`config.mk`:
```
export PLATFORM = ihp-sg13g2
export DESIGN_NAME = intt_gs_pe
export DESIGN_NICKNAME = d
export VERILOG_FILES = /design/src/rtl/ntt_pkg.sv /design/src/rtl/gs_modred.sv /design/src/rtl/intt_gs_pe.sv
export SDC_FILE = /design/constraint.sdc
export NUM_CORES = 1
export LEC_CHECK = 0
export ABC_AREA = 1
export BUFFER_PORTS_ARGS = -buffer_cell sg13g2_buf_4
export CORE_MARGIN = 20
export CORE_UTILIZATION = 66
export DETAILED_ROUTE_END_ITERATION = 8
export PLACE_DENSITY_LB_ADDON = 0.08
export SYNTH_ARGS = -nofsm -noshare
export SYNTH_HDL_FRONTEND = slang
export SYNTH_SLANG_ARGS = --single-unit
```
`constraint.sdc`:
```
create_clock -name clk -period 23.7 [get_ports clk]
set_clock_uncertainty 0.2 [all_clocks]
set_input_delay 0 -clock clk [delete_from_list [all_inputs] [get_ports clk]]
set_output_delay 0 -clock clk [all_outputs]
set_load 0.005 [all_outputs]
```
`src/rtl/ntt_pkg.sv`:
```
// Shared NTT constants: default operand width, modulus and the modular inverse of 2.
package ntt_pkg;
    localparam int NTT_N  = 14;
    localparam int NTT_Q  = 12289;
    localparam int Q_INV2 = (NTT_Q + 1) / 2;
endpackage

```
`src/rtl/gs_modred.sv`:
```
// Reduces a 2N-bit product into [0,Q). Combinational; the caller registers the result.
module gs_modred
    import ntt_pkg::*;
#(
    parameter int N = NTT_N,
    parameter int Q = NTT_Q
) (
    input  logic [2*N-1:0] i_x,
    output logic [N-1:0]   o_r
);
    // Constant divisor, so the remainder maps to a fixed reduction network.
    assign o_r = N'(i_x % (2*N)'(Q));
endmodule

```
`src/rtl/intt_gs_pe.sv`:
```
// Gentleman-Sande inverse-NTT butterfly, 3-stage valid/ready pipeline with bubble compression.
// Optional macro INTT_HALVE_EN folds a multiply by 2^-1 mod Q into the final stage.
module intt_gs_pe
    import ntt_pkg::*;
#(
    parameter int N = NTT_N,
    parameter int Q = NTT_Q
) (
    input  logic         clk,
    input  logic         rst,
    input  logic         in_valid,
    output logic         in_ready,
    input  logic [N-1:0] u,
    input  logic [N-1:0] v,
    input  logic [N-1:0] w,
    output logic         out_valid,
    input  logic         out_ready,
    output logic [N-1:0] s0,
    output logic [N-1:0] s1
);
    logic [3:1]     r_vld;
    logic [3:1]     w_adv;
    logic [N:0]     w_sum;
    logic [N-1:0]   w_s0_1, w_d_1;
    logic [N-1:0]   r_s0_1, r_d_1, r_w_1;
    logic [N-1:0]   r_s0_2;
    logic [2*N-1:0] r_prod_2;
    logic [N-1:0]   w_red, w_s0_3, w_s1_3;
    logic [N-1:0]   r_s0_3, r_s1_3;

    // A stage may load when it is empty or its successor is moving.
    assign w_adv[3] = !r_vld[3] || out_ready;
    assign w_adv[2] = !r_vld[2] || w_adv[3];
    assign w_adv[1] = !r_vld[1] || w_adv[2];
    assign in_ready = !r_vld[3] || out_ready;

    assign w_sum  = {1'b0, u} + {1'b0, v};
    assign w_s0_1 = (w_sum >= (N+1)'(Q)) ? N'(w_sum - (N+1)'(Q)) : N'(w_sum);
    // Wraps modulo 2^N; the true value lies in [0,Q) so the low N bits are exact.
    assign w_d_1  = (u >= v) ? (u - v) : (u + N'(Q) - v);

    gs_modred #(.N(N), .Q(Q)) u_modred (
        .i_x (r_prod_2),
        .o_r (w_red)
    );

`ifdef INTT_HALVE_EN
    function automatic logic [N-1:0] halve(input logic [N-1:0] x);
        logic [N:0] t;
        t = {1'b0, x} + (x[0] ? (N+1)'(Q) : '0);
        return t[N:1];
    endfunction
    assign w_s0_3 = halve(r_s0_2);
    assign w_s1_3 = halve(w_red);
`else
    assign w_s0_3 = r_s0_2;
    assign w_s1_3 = w_red;
`endif

    always_ff @(posedge clk) begin
        if (rst) begin
            r_vld  <= '0;
            r_s0_3 <= '0;
            r_s1_3 <= '0;
        end else begin
            if (w_adv[1]) r_vld[1] <= in_valid && in_ready;
            if (w_adv[2]) r_vld[2] <= r_vld[1];
            if (w_adv[3]) begin
                r_vld[3] <= r_vld[2];
                r_s0_3   <= w_s0_3;
                r_s1_3   <= w_s1_3;
            end
        end
    end

    always_ff @(posedge clk) begin
        if (w_adv[1]) begin
            r_s0_1 <= w_s0_1;
            r_d_1  <= w_d_1;
            r_w_1  <= w;
        end
        if (w_adv[2]) begin
            r_s0_2   <= r_s0_1;
            r_prod_2 <= {{N{1'b0}}, r_d_1} * {{N{1'b0}}, r_w_1};
        end
    end

    assign out_valid = r_vld[3];
    assign s0        = r_s0_3;
    assign s1        = r_s1_3;
endmodule

```
======== Word-level counts from Yosys, hierarchy flattened ========
Cells that the tools add are included.
cells by class
  $mul .................................... 1
  magnitude comparators ................... 2
  add/sub/neg operators ................... 5
  reduce and logical (&&, ||, !) cells .... 7
  div/mod/pow operators ................... 1
  muxes and demuxes ....................... 2
operators by type and width
  cell                                                                                    number
  28-bit by 14-bit remainder unit with 28-bit output (second input constant)              1
  14-bit by 14-bit multiplier with 28-bit output                                          1
  14-bit 2-to-1 mux                                                                       2
  14-bit subtractor                                                                       2
  14-bit by 14-bit adder with 15-bit output                                               1
  15-bit by 14-bit greater-or-equal comparator with 1-bit output (second input constant)  1
  14-bit adder (second input constant)                                                    1
  14-bit greater-or-equal comparator                                                      1
  14-bit subtractor (second input constant)                                               1
  1-bit zero test                                                                         3
  1-bit logical OR                                                                        3
  1-bit logical AND                                                                       1
word-level totals
  output and inout port bits .............. 30
  bits in registers ....................... 115
  word-level logic and storage cells ...... 28

======== Logic depth before layout (Yosys ltp) ========
Gate-level depths: netlist of run 1.
  depth after elaboration ................. 4
  gate-level depth with buffers ........... 154

======== Cells and area by module ========
Synthesis of run 1 repeated with hierarchy kept, for this count alone.
second synthesis, totals
  cells, all modules ...................... 3,093
  area total of the unflattened synthesis .. 32,790.7 um^2
by module, submodules not included
  module      area each (um^2)  sequential area each (um^2)  instances  cells each
  intt_gs_pe  24,613.4          5,633.7                      1          2,169
  gs_modred   8,177.3           0.0                          1          924

======== Worst setup path before layout of run 1 ========
Ideal clock, no wire load.
  path type ............................... reg2reg
  start point ............................. register r_prod_2[21]
  end point ............................... register r_s1_3[12] (netlist: s1[12])
  arrival time ............................ 10.904 ns
  path buffers ............................ 21
  setup time .............................. 0.123 ns
  setup slack ............................. 12.472 ns
  period minus slack after synthesis ...... 11.228 ns
  stages on the path, launching flop included .. 136
  path through ............................ dfrbpq_1 -> buf_16 -> nor2_2 -> nand2_2 -> nor2_1 -> nand2_2 -> nand3_1 -> nor3_2 -> nand2_2 -> nand2_2 -> nand3_1 -> nor2b_2 -> nand2_2 -> nand2_2 -> nand2_2 -> buf_8 -> nand2_2 -> nand3_1 -> [... 100 more ...] -> nor2b_2 -> nand3_1 -> buf_2 -> nand2_2 -> nand2_2 -> buf_8 -> xnor2_1 -> inv_2 -> nor3_1 -> nand2_2 -> nor2_2 -> nand2_2 -> nand2_2 -> nand2_2 -> buf_8 -> nand2_2 -> xnor2_1 -> a21oi_2
on the way
  longest elaborated chain between the ends .. 1
RTL lines
  element                                             RTL line          RTL
  from (decl)                                         intt_gs_pe.sv:27  logic [2*N-1:0] r_prod_2;
  from (signal assigned)                              intt_gs_pe.sv:84  r_prod_2 <= {{N{1'b0}}, r_d_1} * {{N{1'b0}}, r_w_1};
  28-bit by 14-bit remainder unit with 28-bit output  gs_modred.sv:12   assign o_r = N'(i_x % (2*N)'(Q));
  to (signal assigned)                                intt_gs_pe.sv:71  r_s1_3 <= w_s1_3;
  to (decl)                                           intt_gs_pe.sv:29  logic [N-1:0] r_s0_3, r_s1_3;
Every way passes these cells.
A chain may end at the register's enable or synchronous reset.

======== Worst setup path after layout of run 1 ========
  start point ............................. register r_prod_2[20]
  end point ............................... register r_s1_3[9] (netlist: s1[9])
The elaborated chain is that of the path after synthesis.

==> results of run 1 <==
[critical path, delay by kind of cell, from the launching register on]
family	cells	cell delay [ns]
compound gates	3	0.50
xor+xnor	5	1.06
buf+inv	12	1.51
flops	1	0.23
simple gates	105	10.39
[per-layer routing]
| metal | part of all wire | vias to the layer above |
|---|---|---|
| Metal2 | 0.54 | 7952 |
| Metal4 | 0.065 | 12 |
| Metal1 | - | 9418 |
| Metal3 | 0.40 | 726 |
| Metal5 | 0.00051 | - |
[sequential cells by signal, indices dropped and copies added, names as in the netlist]
name and flops:
r_prod_2 28, r_d_1 14, r_s0_1 14, r_s0_2 14
r_w_1 14, s0 14, s1 14, r_vld 3
[layout make-up]
| class | count | area (um2) |
|---|---|---|
| clock inverters | 13 | 70.76 |
| tie cells | 115 | 834.6 |
| inverters | 352 | 1978 |
| multi-input cells | 2257 | 22290 |
| repair buffers | 237 | 3072 |
| flip-flops and latches | 115 | 5634 |
| clock buffers | 49 | 1504 |
| fillers | 2260 | 11570 |
[metrics by stage]
step	setup WS (ns)	hold WS (ns)	utilization	instance area (um2)	instances
floorplan	12.47	-0.08655	-	32290	2972
global placement	11.04	-0.02656	0.6891	32350	2987
detailed placement	10.04	-0.02647	0.6891	32350	2987
CTS	9.993	0.0001703	0.7525	35330	3135
global route	8.332	0.005212	0.7536	35380	3138
finish	9.670	0.01158	0.7536	35380	3138
[cell usage after synthesis, types with 6 or more instances]
cell	number	area, um2
a22oi_1	23	249.5
nor2b_1	103	934.4
nand4_1	30	326.6
inv_2	25	181.4
nor2_2	39	424.6
buf_4	11	159.7
nand3b_1	14	177.8
dfrbpq_1	115	5634
buf_8	26	613.3
nor2_1	218	1582
a21oi_2	11	159.7
a21oi_1	203	1842
xnor2_1	201	2918
a21o_1	44	558.8
o21ai_1	152	1379
nand2_2	127	1383
or2_1	6	54.43
nor3_1	28	254.0
nand3_1	117	1061
nor2b_2	16	203.2
xor2_1	211	3063
and2_1	45	408.2
nand2b_1	104	943.5
nand2_1	531	3854
inv_1	324	1764
buf_1	91	660.4
mux2_1	13	235.9
[kinds of logic after synthesis]
group,after synthesis
DFF,115
buffers and inverters,485
xor gates and xnor gates,412
other,1
AOI/OAI and AO/OA,434
and+or+nand+nor,1398
muxes,13
[repair_timing]
| item | in CTS | in global routing |
|---|---|---|
| hold endpoints to repair | 70 | 3 |
| hold buffers | 86 | 3 |
| setup buffers | 0 | 0 |
[worst max path at each step]
stage | cells past startpoint | endpoint | slack [ns]
after CTS | 125 | s1[9]$_SDFFE_PP0P_ | 9.99
final | 125 | s1[9]$_SDFFE_PP0P_ | 9.67
after floorplan | 135 | s1[12]$_SDFFE_PP0P_ | 12.47
after detailed placement | 126 | s1[9]$_SDFFE_PP0P_ | 10.04
after global routing | 127 | s1[9]$_SDFFE_PP0P_ | 8.33
after global placement | 125 | s1[9]$_SDFFE_PP0P_ | 11.04
==> run metrics, run 1 <==
CTS tree done; Top FF cell, synth dfrbpq_1; CTS clk-pin slew, worst paths roughly 0.03 ns; Mapped Area between 30000 and 40000 um2; reg2reg start r_prod_2[20]$_DFFE_PP_; vias per std cell between 5 and 6; max incr delay on CP between 0.2 and 0.3 ns; grt Metal4 use 0.004193; Setup-failing EPs final 0; WL Metal4 roughly 4000 um; worst min path class input port to register; Vias between 15000 and 20000; synthesis-stage register bit count roughly 120; DRC Markers 0; GRT overflow 0; Root Driver buf_8; number of global-route vias before repair 17290; Diodes inserted 0; H-tree lvl count 5; worst reg2reg path depth around 130; Metal3 wire len between 20000 and 25000 um; row count between 50 and 60; Metal3 GRT Util 0.1790; Netlist cell types 38; max cap viols 0; Final period util 0.5920; post-route ant nets 0; kind of critical path register to register; most common cell after layout, fill and taps aside nand2_1; Die Wd 258.3 um; CP Launch Point r_prod_2[20]$_DFFE_PP_; XOR/XNOR Fraction of Synth Area 0.1901; sequential share of the synthesized area 0.1791; TNS Setup 0 ns; Slew headroom 0.8346; Longest Clk Path Bufs 3; clk sinks about 120; 1st-iter DRT viols 1018; layout cell share with drive strength beyond 1 0.1131; CTS resizes 0; Starting Density 0.6700; Compound-Gate Fraction of Synth Area 0.1336; largest family of logic cells by synthesized area simple AND/OR/NAND/NOR gates; WHS Path Cells 3; max-fanout violation count 1; Skew-Pair Late Insertion Delay around 0.37 ns; mux contribution to synthesized area 0.007498; Worst Path Max Fanout 8; Final GP Congestion 0.5292; TritonCTS buffer count 49; CP Launch Type register; Hold Violations, Final 0; Metal2 usage 0.3220; initial antenna violation count 0; crit end category register; Avg Inst Size Synth 11.01 um2; post-synthesis simple-gate area fraction 0.3773; CP dominant cell by count nand2_2; Yosys warning count 1; Req. time, crit path 23.75 ns; Slew Limit Fails 0; most frequent cells in the layout nand2_1 (531), inv_1 (337), nor2_1 (218); crit path DAT 14.08 ns; Slew @ Worst Pin ~0.41 ns; Pre-antenna DRT Iters 5; Post-Route WL around 63000 um; layer with the highest usage Metal2; global-route wire length before repair 101800 um; Nets approximately 3200; core box area 46950 um2; largest net degree at the start of global routing 17; Hold EP r_w_1[5]$_DFFE_PP_; capturing point of the worst reg2reg path s1[9]$_SDFFE_PP0P_; max frequency about 0.071 GHz; failing checks fanout limit; die height 258.3 um; fin crit period 14.03 ns; drt wl/cell 19.98 um; Area Growth Syn to Fin 12.47%; Final HPWL DP 47760 um; Hold Crit Start w[5]; WL Metal2 ~34000 um; Total GRT Usage 0.1224; DIE AREA roughly 67000 um2; Crit-path slowest cell xnor2_1; PortBufs 75; reg2reg setup slack 9.67 ns; status complete, but fails checks; # IOs 76; Tapcells 0; RSZ-0062 raised after global routing no; Syn Inst Count approximately 2900
Power of run 1 is not shown: default switching activity piles up to over one toggle a cycle in this logic, so the estimate is an artifact.
==> run 2, diff against run 1 <==
Settings changed: CORE_UTILIZATION 66 to 59.
Clock period 23.7 ns to 11.85 ns, I/O delays scaled along.
==> run 2 against run 1 <==
  * The flow still finishes with violations (fanout limit)
  * Clock-buffer cell count unchanged
  * Maximum frequency rose by 19%
  * Register-to-register slack lost 9.6 ns
  * Flip-flop and latch count unchanged
  * Wire length rose by 1.4%
  * Global-route usage decreased by 1.2 points
  * First-iteration DRC count is 7.5% lower
==> run metrics, run 2 (same netlist as run 1, synthesis figures left out) <==
DIE AREA 73390 um2 (+10%); fin crit period 11.81 ns (-2.225 ns); Req. time, crit path 11.90 ns (-11.85 ns); Diodes inserted 0 (unchanged); Pre-antenna DRT Iters 5 (unchanged); # IOs 76 (unchanged); Final WS setup 0.04488 ns (-9.625 ns); CTS tree done; most common cell after layout, fill and taps aside nand2_1; Root Driver buf_8; Place WS -0.5621 ns (-10.60 ns); Vias 18570 (+2.5%); TNS Setup 0 ns (unchanged); initial antenna violation count 0 (unchanged); WL Metal2 34310 um (+1.7%); Final HPWL DP 47740 um (about the same); layout cell share with drive strength beyond 1 0.1289 (+0.01576); Post-Route WL 63560 um (+1.4%); crit path DAT 11.86 ns (-2.22 ns); worst min path class input port to register; H-tree lvl count 5 (unchanged); global-route wire length before repair 101600 um (-0.16%); Hold Violations, Final 0 (unchanged); Metal3 wire len 26310 um (+5.9%); die height 270.9 um (+4.9%); core box area 52250 um2 (+11%); crit end category register; number of global-route vias before repair 17710 (+2.4%); Final GP Congestion 0.5321 (+0.55%); TritonCTS buffer count 49 (unchanged); Area Growth Syn to Fin 17.97%; Top reg by flops r_prod_2; max incr delay on CP 0.23 ns (-0.03 ns); max cap viols 0 (unchanged); kind of critical path register to register; Total GRT Usage 0.1101 (-0.01226); Crit-path slowest cell nand4_1; status complete, but fails checks; max-fanout violation count 1 (unchanged); most frequent cells in the layout nand2_1 (518), inv_1 (334), buf_1 (215); PortBufs 75 (unchanged); Tapcells 0 (unchanged); Worst Path Max Fanout 8 (unchanged); drt wl/cell 19.19 um (-4.0%); row count 60 (+5.3%); Die Wd 270.9 um (+4.9%); clk sinks 115 (unchanged); Final period util 0.9962 (+0.4042); Starting Density 0.6020 (-0.06798); Nets 3348 (+5.5%); 1st-iter DRT viols 942 (-7.5%); CTS clk-pin slew, worst paths 0.03 ns (about the same); CP Launch Type register; Largest register FFs 28 (unchanged); max frequency 0.08471 GHz (+19%); largest net degree at the start of global routing 17 (unchanged); RSZ-0062 raised after global routing yes; Longest Clk Path Bufs 3 (unchanged); Slew @ Worst Pin 0.3441 ns (-0.07069 ns); Skew-Pair Late Insertion Delay 0.37 ns (about the same); failing checks fanout limit; post-route ant nets 0 (unchanged); Setup-failing EPs final 0 (unchanged); Slew Limit Fails 0 (unchanged); DRC Markers 0 (unchanged); Slew headroom 0.8627 (+0.02819); vias per std cell 5.604 (-2.9%); GRT overflow 0 (unchanged); WL Metal4 2913 um (-29%); CP dominant cell by count nand2_2
## run 2: cell types whose count changed in the layout (fill, tap and decap cells not counted), moves of 4 or more
cell           previous run  this run
nand2_1                 531       518
buf_1                    73       215
nor3_2                    4        10
nand2_2                 127       140
dlygate4sd3_1            89       102
nor3_1                   28        22
buf_2                     0        12
nor2_2                   39        53
nor2b_1                 103        99
dfrbpq_1                115       106
dfrbpq_2                  0         9
nor2_1                  218       204
buf_8                    33        40
nor2b_2                  16        20
## run 2: worst paths after layout
path	slack, ns	start	depth (start not counted)	endpoint
min reg2reg	0.09	s0[8]$_SDFFE_PP0P_	2	s0[8]$_SDFFE_PP0P_
max	0.04	r_prod_2[21]$_DFFE_PP_	130	s1[13]$_SDFFE_PP0P_
min	0.02	w[13]	4	r_w_1[13]$_DFFE_PP_
max reg2reg	0.04	r_prod_2[21]$_DFFE_PP_	130	s1[13]$_SDFFE_PP0P_
## run 2: per-stage QoR
stage | instance area [um2] | std cells | util | hold WS, ns
3_3_place_gp | 32580 | 3015 | 0.6234 | -0.02674
3_5_place_dp | 32580 | 3015 | 0.6234 | -0.01863
5_1_grt | 37110 | 3313 | 0.7102 | 0.002644
4_1_cts | 36130 | 3218 | 0.6914 | 0.002828
6_report | 37110 | 3313 | 0.7102 | 0.01684
2_1_floorplan | 32290 | 2972 | - | -0.08655
## run 2: critical path: cells and delay by family (launching register included)
family          cells  cell delay (ns)
xor+xnor            1             0.16
simple gates      118             9.93
compound gates      1             0.13
buf+inv            10             1.03
flops               1             0.20
## run 2: per-layer routing
layer | vias to the layer above | GRT usage | share of wire
Metal5 | - | 0 | 0.00039
Metal3 | 552 | 0.1719 | 0.41
Metal1 | 9767 | - | -
Metal2 | 8242 | 0.2777 | 0.54
Metal4 | 6 | 0.002124 | 0.046
## run 2: final cells by class
type	count	area (um2)
tie	115	834.6
clock inverter	13	70.76
sequential	115	5650
fill	2697	15140
inverter	352	1987
clock buffer	49	1504
multi-input combinational	2257	22460
timing repair buffer	412	4603
## run 2: timing repair
action / 4_1_cts / 5_1_grt
pin swaps: 13 / 67
setup buffers: 39 / 95
setup endpoints to repair: 14 / 14
gates resized for setup: 6 / 69
hold buffers: 102 / 0
hold endpoints to repair: 74 / 0
Power of run 2 is left out for the same reason.
==> run 3, diff against run 2 <==
Settings changed: GPL_TIMING_DRIVEN from default to 0, SYNTH_HIERARCHICAL from default to 1, TNS_END_PERCENT from default to 1.
==> run 3 against run 2 <==
  * The flow finishes with violations (fanout limit, setup timing)
  * Synthesized cell count grew 8.2%
  * Global-route usage grew 3.7 points
  * Via count grew 33%
  * Worst setup slack lost 2.0 ns
  * Synthesized area grew 4.2%
  * Cell area grew 17%
  * Register-to-register slack lost 2.0 ns
  * First-iteration DRC count grew 110%
  * Critical path type unchanged
  * Largest cell class unchanged
==> run metrics, run 3 <==
status complete, but fails checks; failing checks fanout limit, setup timing; Final WS setup -1.920 ns (-1.965 ns); Slew Limit Fails 0 (unchanged); synth cell count leaders nand2_1 (709), inv_1 (404), nor2_1 (256); Setup-failing EPs final 14 (+14); crit path DAT 13.82 ns (+1.96 ns); post-route ant nets 0 (unchanged); kind of critical path register to register; Longest Clk Path Bufs 3 (unchanged); RSZ-0062 raised after global routing yes; count leader, synth nand2_1; initial antenna violation count 0 (unchanged); Top FF cell, synth dfrbpq_1; ranking of synthesized cells by area dfrbpq_1 (17%), nand2_1 (16%), xnor2_1 (9.9%); most common cell after layout, fill and taps aside buf_1; Hold WS 0.02455 ns (+0.007715 ns); Die Wd 275.8 um (+1.8%); XOR/XNOR Fraction of Synth Area 0.1594 (-0.03074); Nets 4124 (+23%); Hold Violations, Final 0 (unchanged); Worst Path Max Fanout 8 (unchanged); Pre-antenna DRT Iters 5 (unchanged); layout cell share with drive strength beyond 1 0.1401 (+0.01125); worst min path class input port to register; Skew-Pair Late Insertion Delay 0.37 ns (about the same); row count 61 (+1.7%); mux contribution to synthesized area 0.007193 (-0.0003045); GRT overflow 0 (unchanged); TNS Setup -25.02 ns (-25.02 ns); crit end category register; cell area after layout 43410 um2 (+17%); Crit-path slowest cell nand4_1; 1st-iter DRT viols 1982 (+110%); CTS clk-pin slew, worst paths 0.03 ns (about the same); sequential share of the synthesized area 0.1718 (-0.007273); # fillers 2171 (-20%); Top reg by flops r_prod_2; max frequency 0.07262 GHz (-14%); Netlist cell types 37 (-2.6%); Final HPWL DP 56420 um (+18%); drt wl/cell 23.93 um (+25%); DP Area 35060 um2 (+7.6%); Starting Density 0.6047 (+0.002602); global-route wire length before repair 137100 um (+35%); die height 275.8 um (+1.8%); Diodes inserted 0 (unchanged); vias per std cell 6.056 (+8.1%); DIE AREA 76040 um2 (+3.6%); multi-input logic area 23620 um2 (+5.1%); Root Driver buf_8; H-tree lvl count 5 (unchanged); Total GRT Usage 0.1467 (+0.03656); Compound-Gate Fraction of Synth Area 0.1247 (-0.008860); Post-Route WL 97840 um (+54%); core box area 54230 um2 (+3.8%); post-synthesis simple-gate area fraction 0.4127 (+0.03542); Synth area leader dfrbpq_1; largest net degree at the start of global routing 17 (unchanged); Final GP Congestion 0.4916 (-7.6%); CP dominant cell by count nand2_2; max incr delay on CP 0.22 ns (about the same); CP Launch Type register; Syn Inst Count 3093 (+8.2%); PortBufs 66 (-12%); Mapped Area 32790 um2 (+4.2%); Avg Inst Size Synth 10.60 um2 (-3.7%); Final period util 1.162 (+0.1658); fin crit period 13.77 ns (+1.965 ns); most frequent cells in the layout buf_1 (679), nand2_1 (635), inv_1 (406); Vias 24760 (+33%); Largest register FFs 28 (unchanged); number of global-route vias before repair 21770 (+23%); max-fanout violation count 1 (unchanged); synthesis-stage register bit count 115 (unchanged); Area Growth Syn to Fin 32.37%; largest family of logic cells by synthesized area simple AND/OR/NAND/NOR gates; Req. time, crit path 11.90 ns (about the same); Yosys warning count 4 (+3); share of the synthesized area in the top cell type 0.1718 (-0.007273); # IOs 76 (unchanged); TritonCTS buffer count 49 (unchanged); Tapcells 0 (unchanged); max cap viols 0 (unchanged); Slew headroom 0.8276 (-0.03511); DRC Markers 0 (unchanged); CTS tree done; Slew @ Worst Pin 0.4322 ns (+0.08803 ns); clk sinks 115 (unchanged); register area 5655 um2 (about the same)
[run 3: cell count changes after synthesis, moves of 13 or more]
cell,change
a21o_1,-13
a21oi_1,+25
buf_1,-44
buf_2,+16
inv_1,+80
nand2_1,+178
nand3_1,+94
nor2_1,+38
nor2b_1,-29
o21ai_1,-26
xnor2_1,+22
xor2_1,-74
[run 3: cell families (layout without fill, tap and decap cells)]
family / Yosys count / after routing
and+or+nand+nor: 1633 / 1633
muxes: 13 / 13
other: 1 / 115
buffers and inverters: 546 / 1428
xor gates and xnor gates: 360 / 360
DFF: 115 / 115
AOI/OAI and AO/OA: 425 / 425
[run 3: final timing paths]
| path | startpoint | endpoint | slack (ns) | cells after the start |
|---|---|---|---|---|
| worst min-delay path | in_valid | r_vld[1]$_SDFFE_PP0P_ | 0.02 | 4 |
| worst min register to register | r_s0_2[8]$_DFFE_PP_ | s0[8]$_SDFFE_PP0P_ | 0.10 | 2 |
| worst max-delay path | r_prod_2[25]$_DFFE_PP_ | s1[11]$_SDFFE_PP0P_ | -1.92 | 142 |
| worst max register to register | r_prod_2[25]$_DFFE_PP_ | s1[11]$_SDFFE_PP0P_ | -1.92 | 142 |
[run 3: final cells by class]
type / instances / share of cell area
buffer: 115 / 0.03561
clock buffer: 49 / 0.03465
clock inverter: 13 / 0.001630
inverter: 423 / 0.05446
multi-input combinational: 2431 / 0.5441
sequential: 115 / 0.1303
tie: 115 / 0.01923
timing repair buffer: 828 / 0.1801
[run 3: worst max-delay path, delay by kind of cell (launching register included)]
family                 cells  cell delay, ns
AND/OR/NAND/NOR           90            8.17
buffers and inverters     40            3.58
XOR/XNOR                   6            0.91
AO/OA/AOI/OAI              6            0.54
flip-flops                 1            0.21
[run 3: metal layers]
| metal | part of all wire | wire length, um | global-route usage | vias up |
|---|---|---|---|---|
| Metal2 | 0.47 | 45970 | 0.3896 | 10970 |
| Metal1 | - | - | - | 11590 |
| Metal3 | 0.36 | 35540 | 0.2004 | 2150 |
| Metal4 | 0.16 | 16100 | 0.01934 | 54 |
| Metal5 | 0.0024 | 237 | 0 | - |
[run 3: what timing repair did]
item | in CTS | in global routing
setup endpoints to repair | 14 | 14
gates resized for setup | 113 | 98
setup buffers | 507 | 173
pin swaps | 103 | 160
hold buffers | 99 | 0
endpoints found under the hold margin | 55 | 0
[run 3: through the flow]
stage / instances / setup WS (ns) / util
after CTS: 4000 / 0.001156 / 0.7799
after floorplan: 3207 / 0.6632 / -
after global routing: 4089 / -2.452 / 0.8004
after detailed placement: 3340 / -3.431 / 0.6465
final: 4089 / -1.920 / 0.8004
after global placement: 3273 / -0.9064 / 0.6376
Power of run 3 is left out for the same reason.
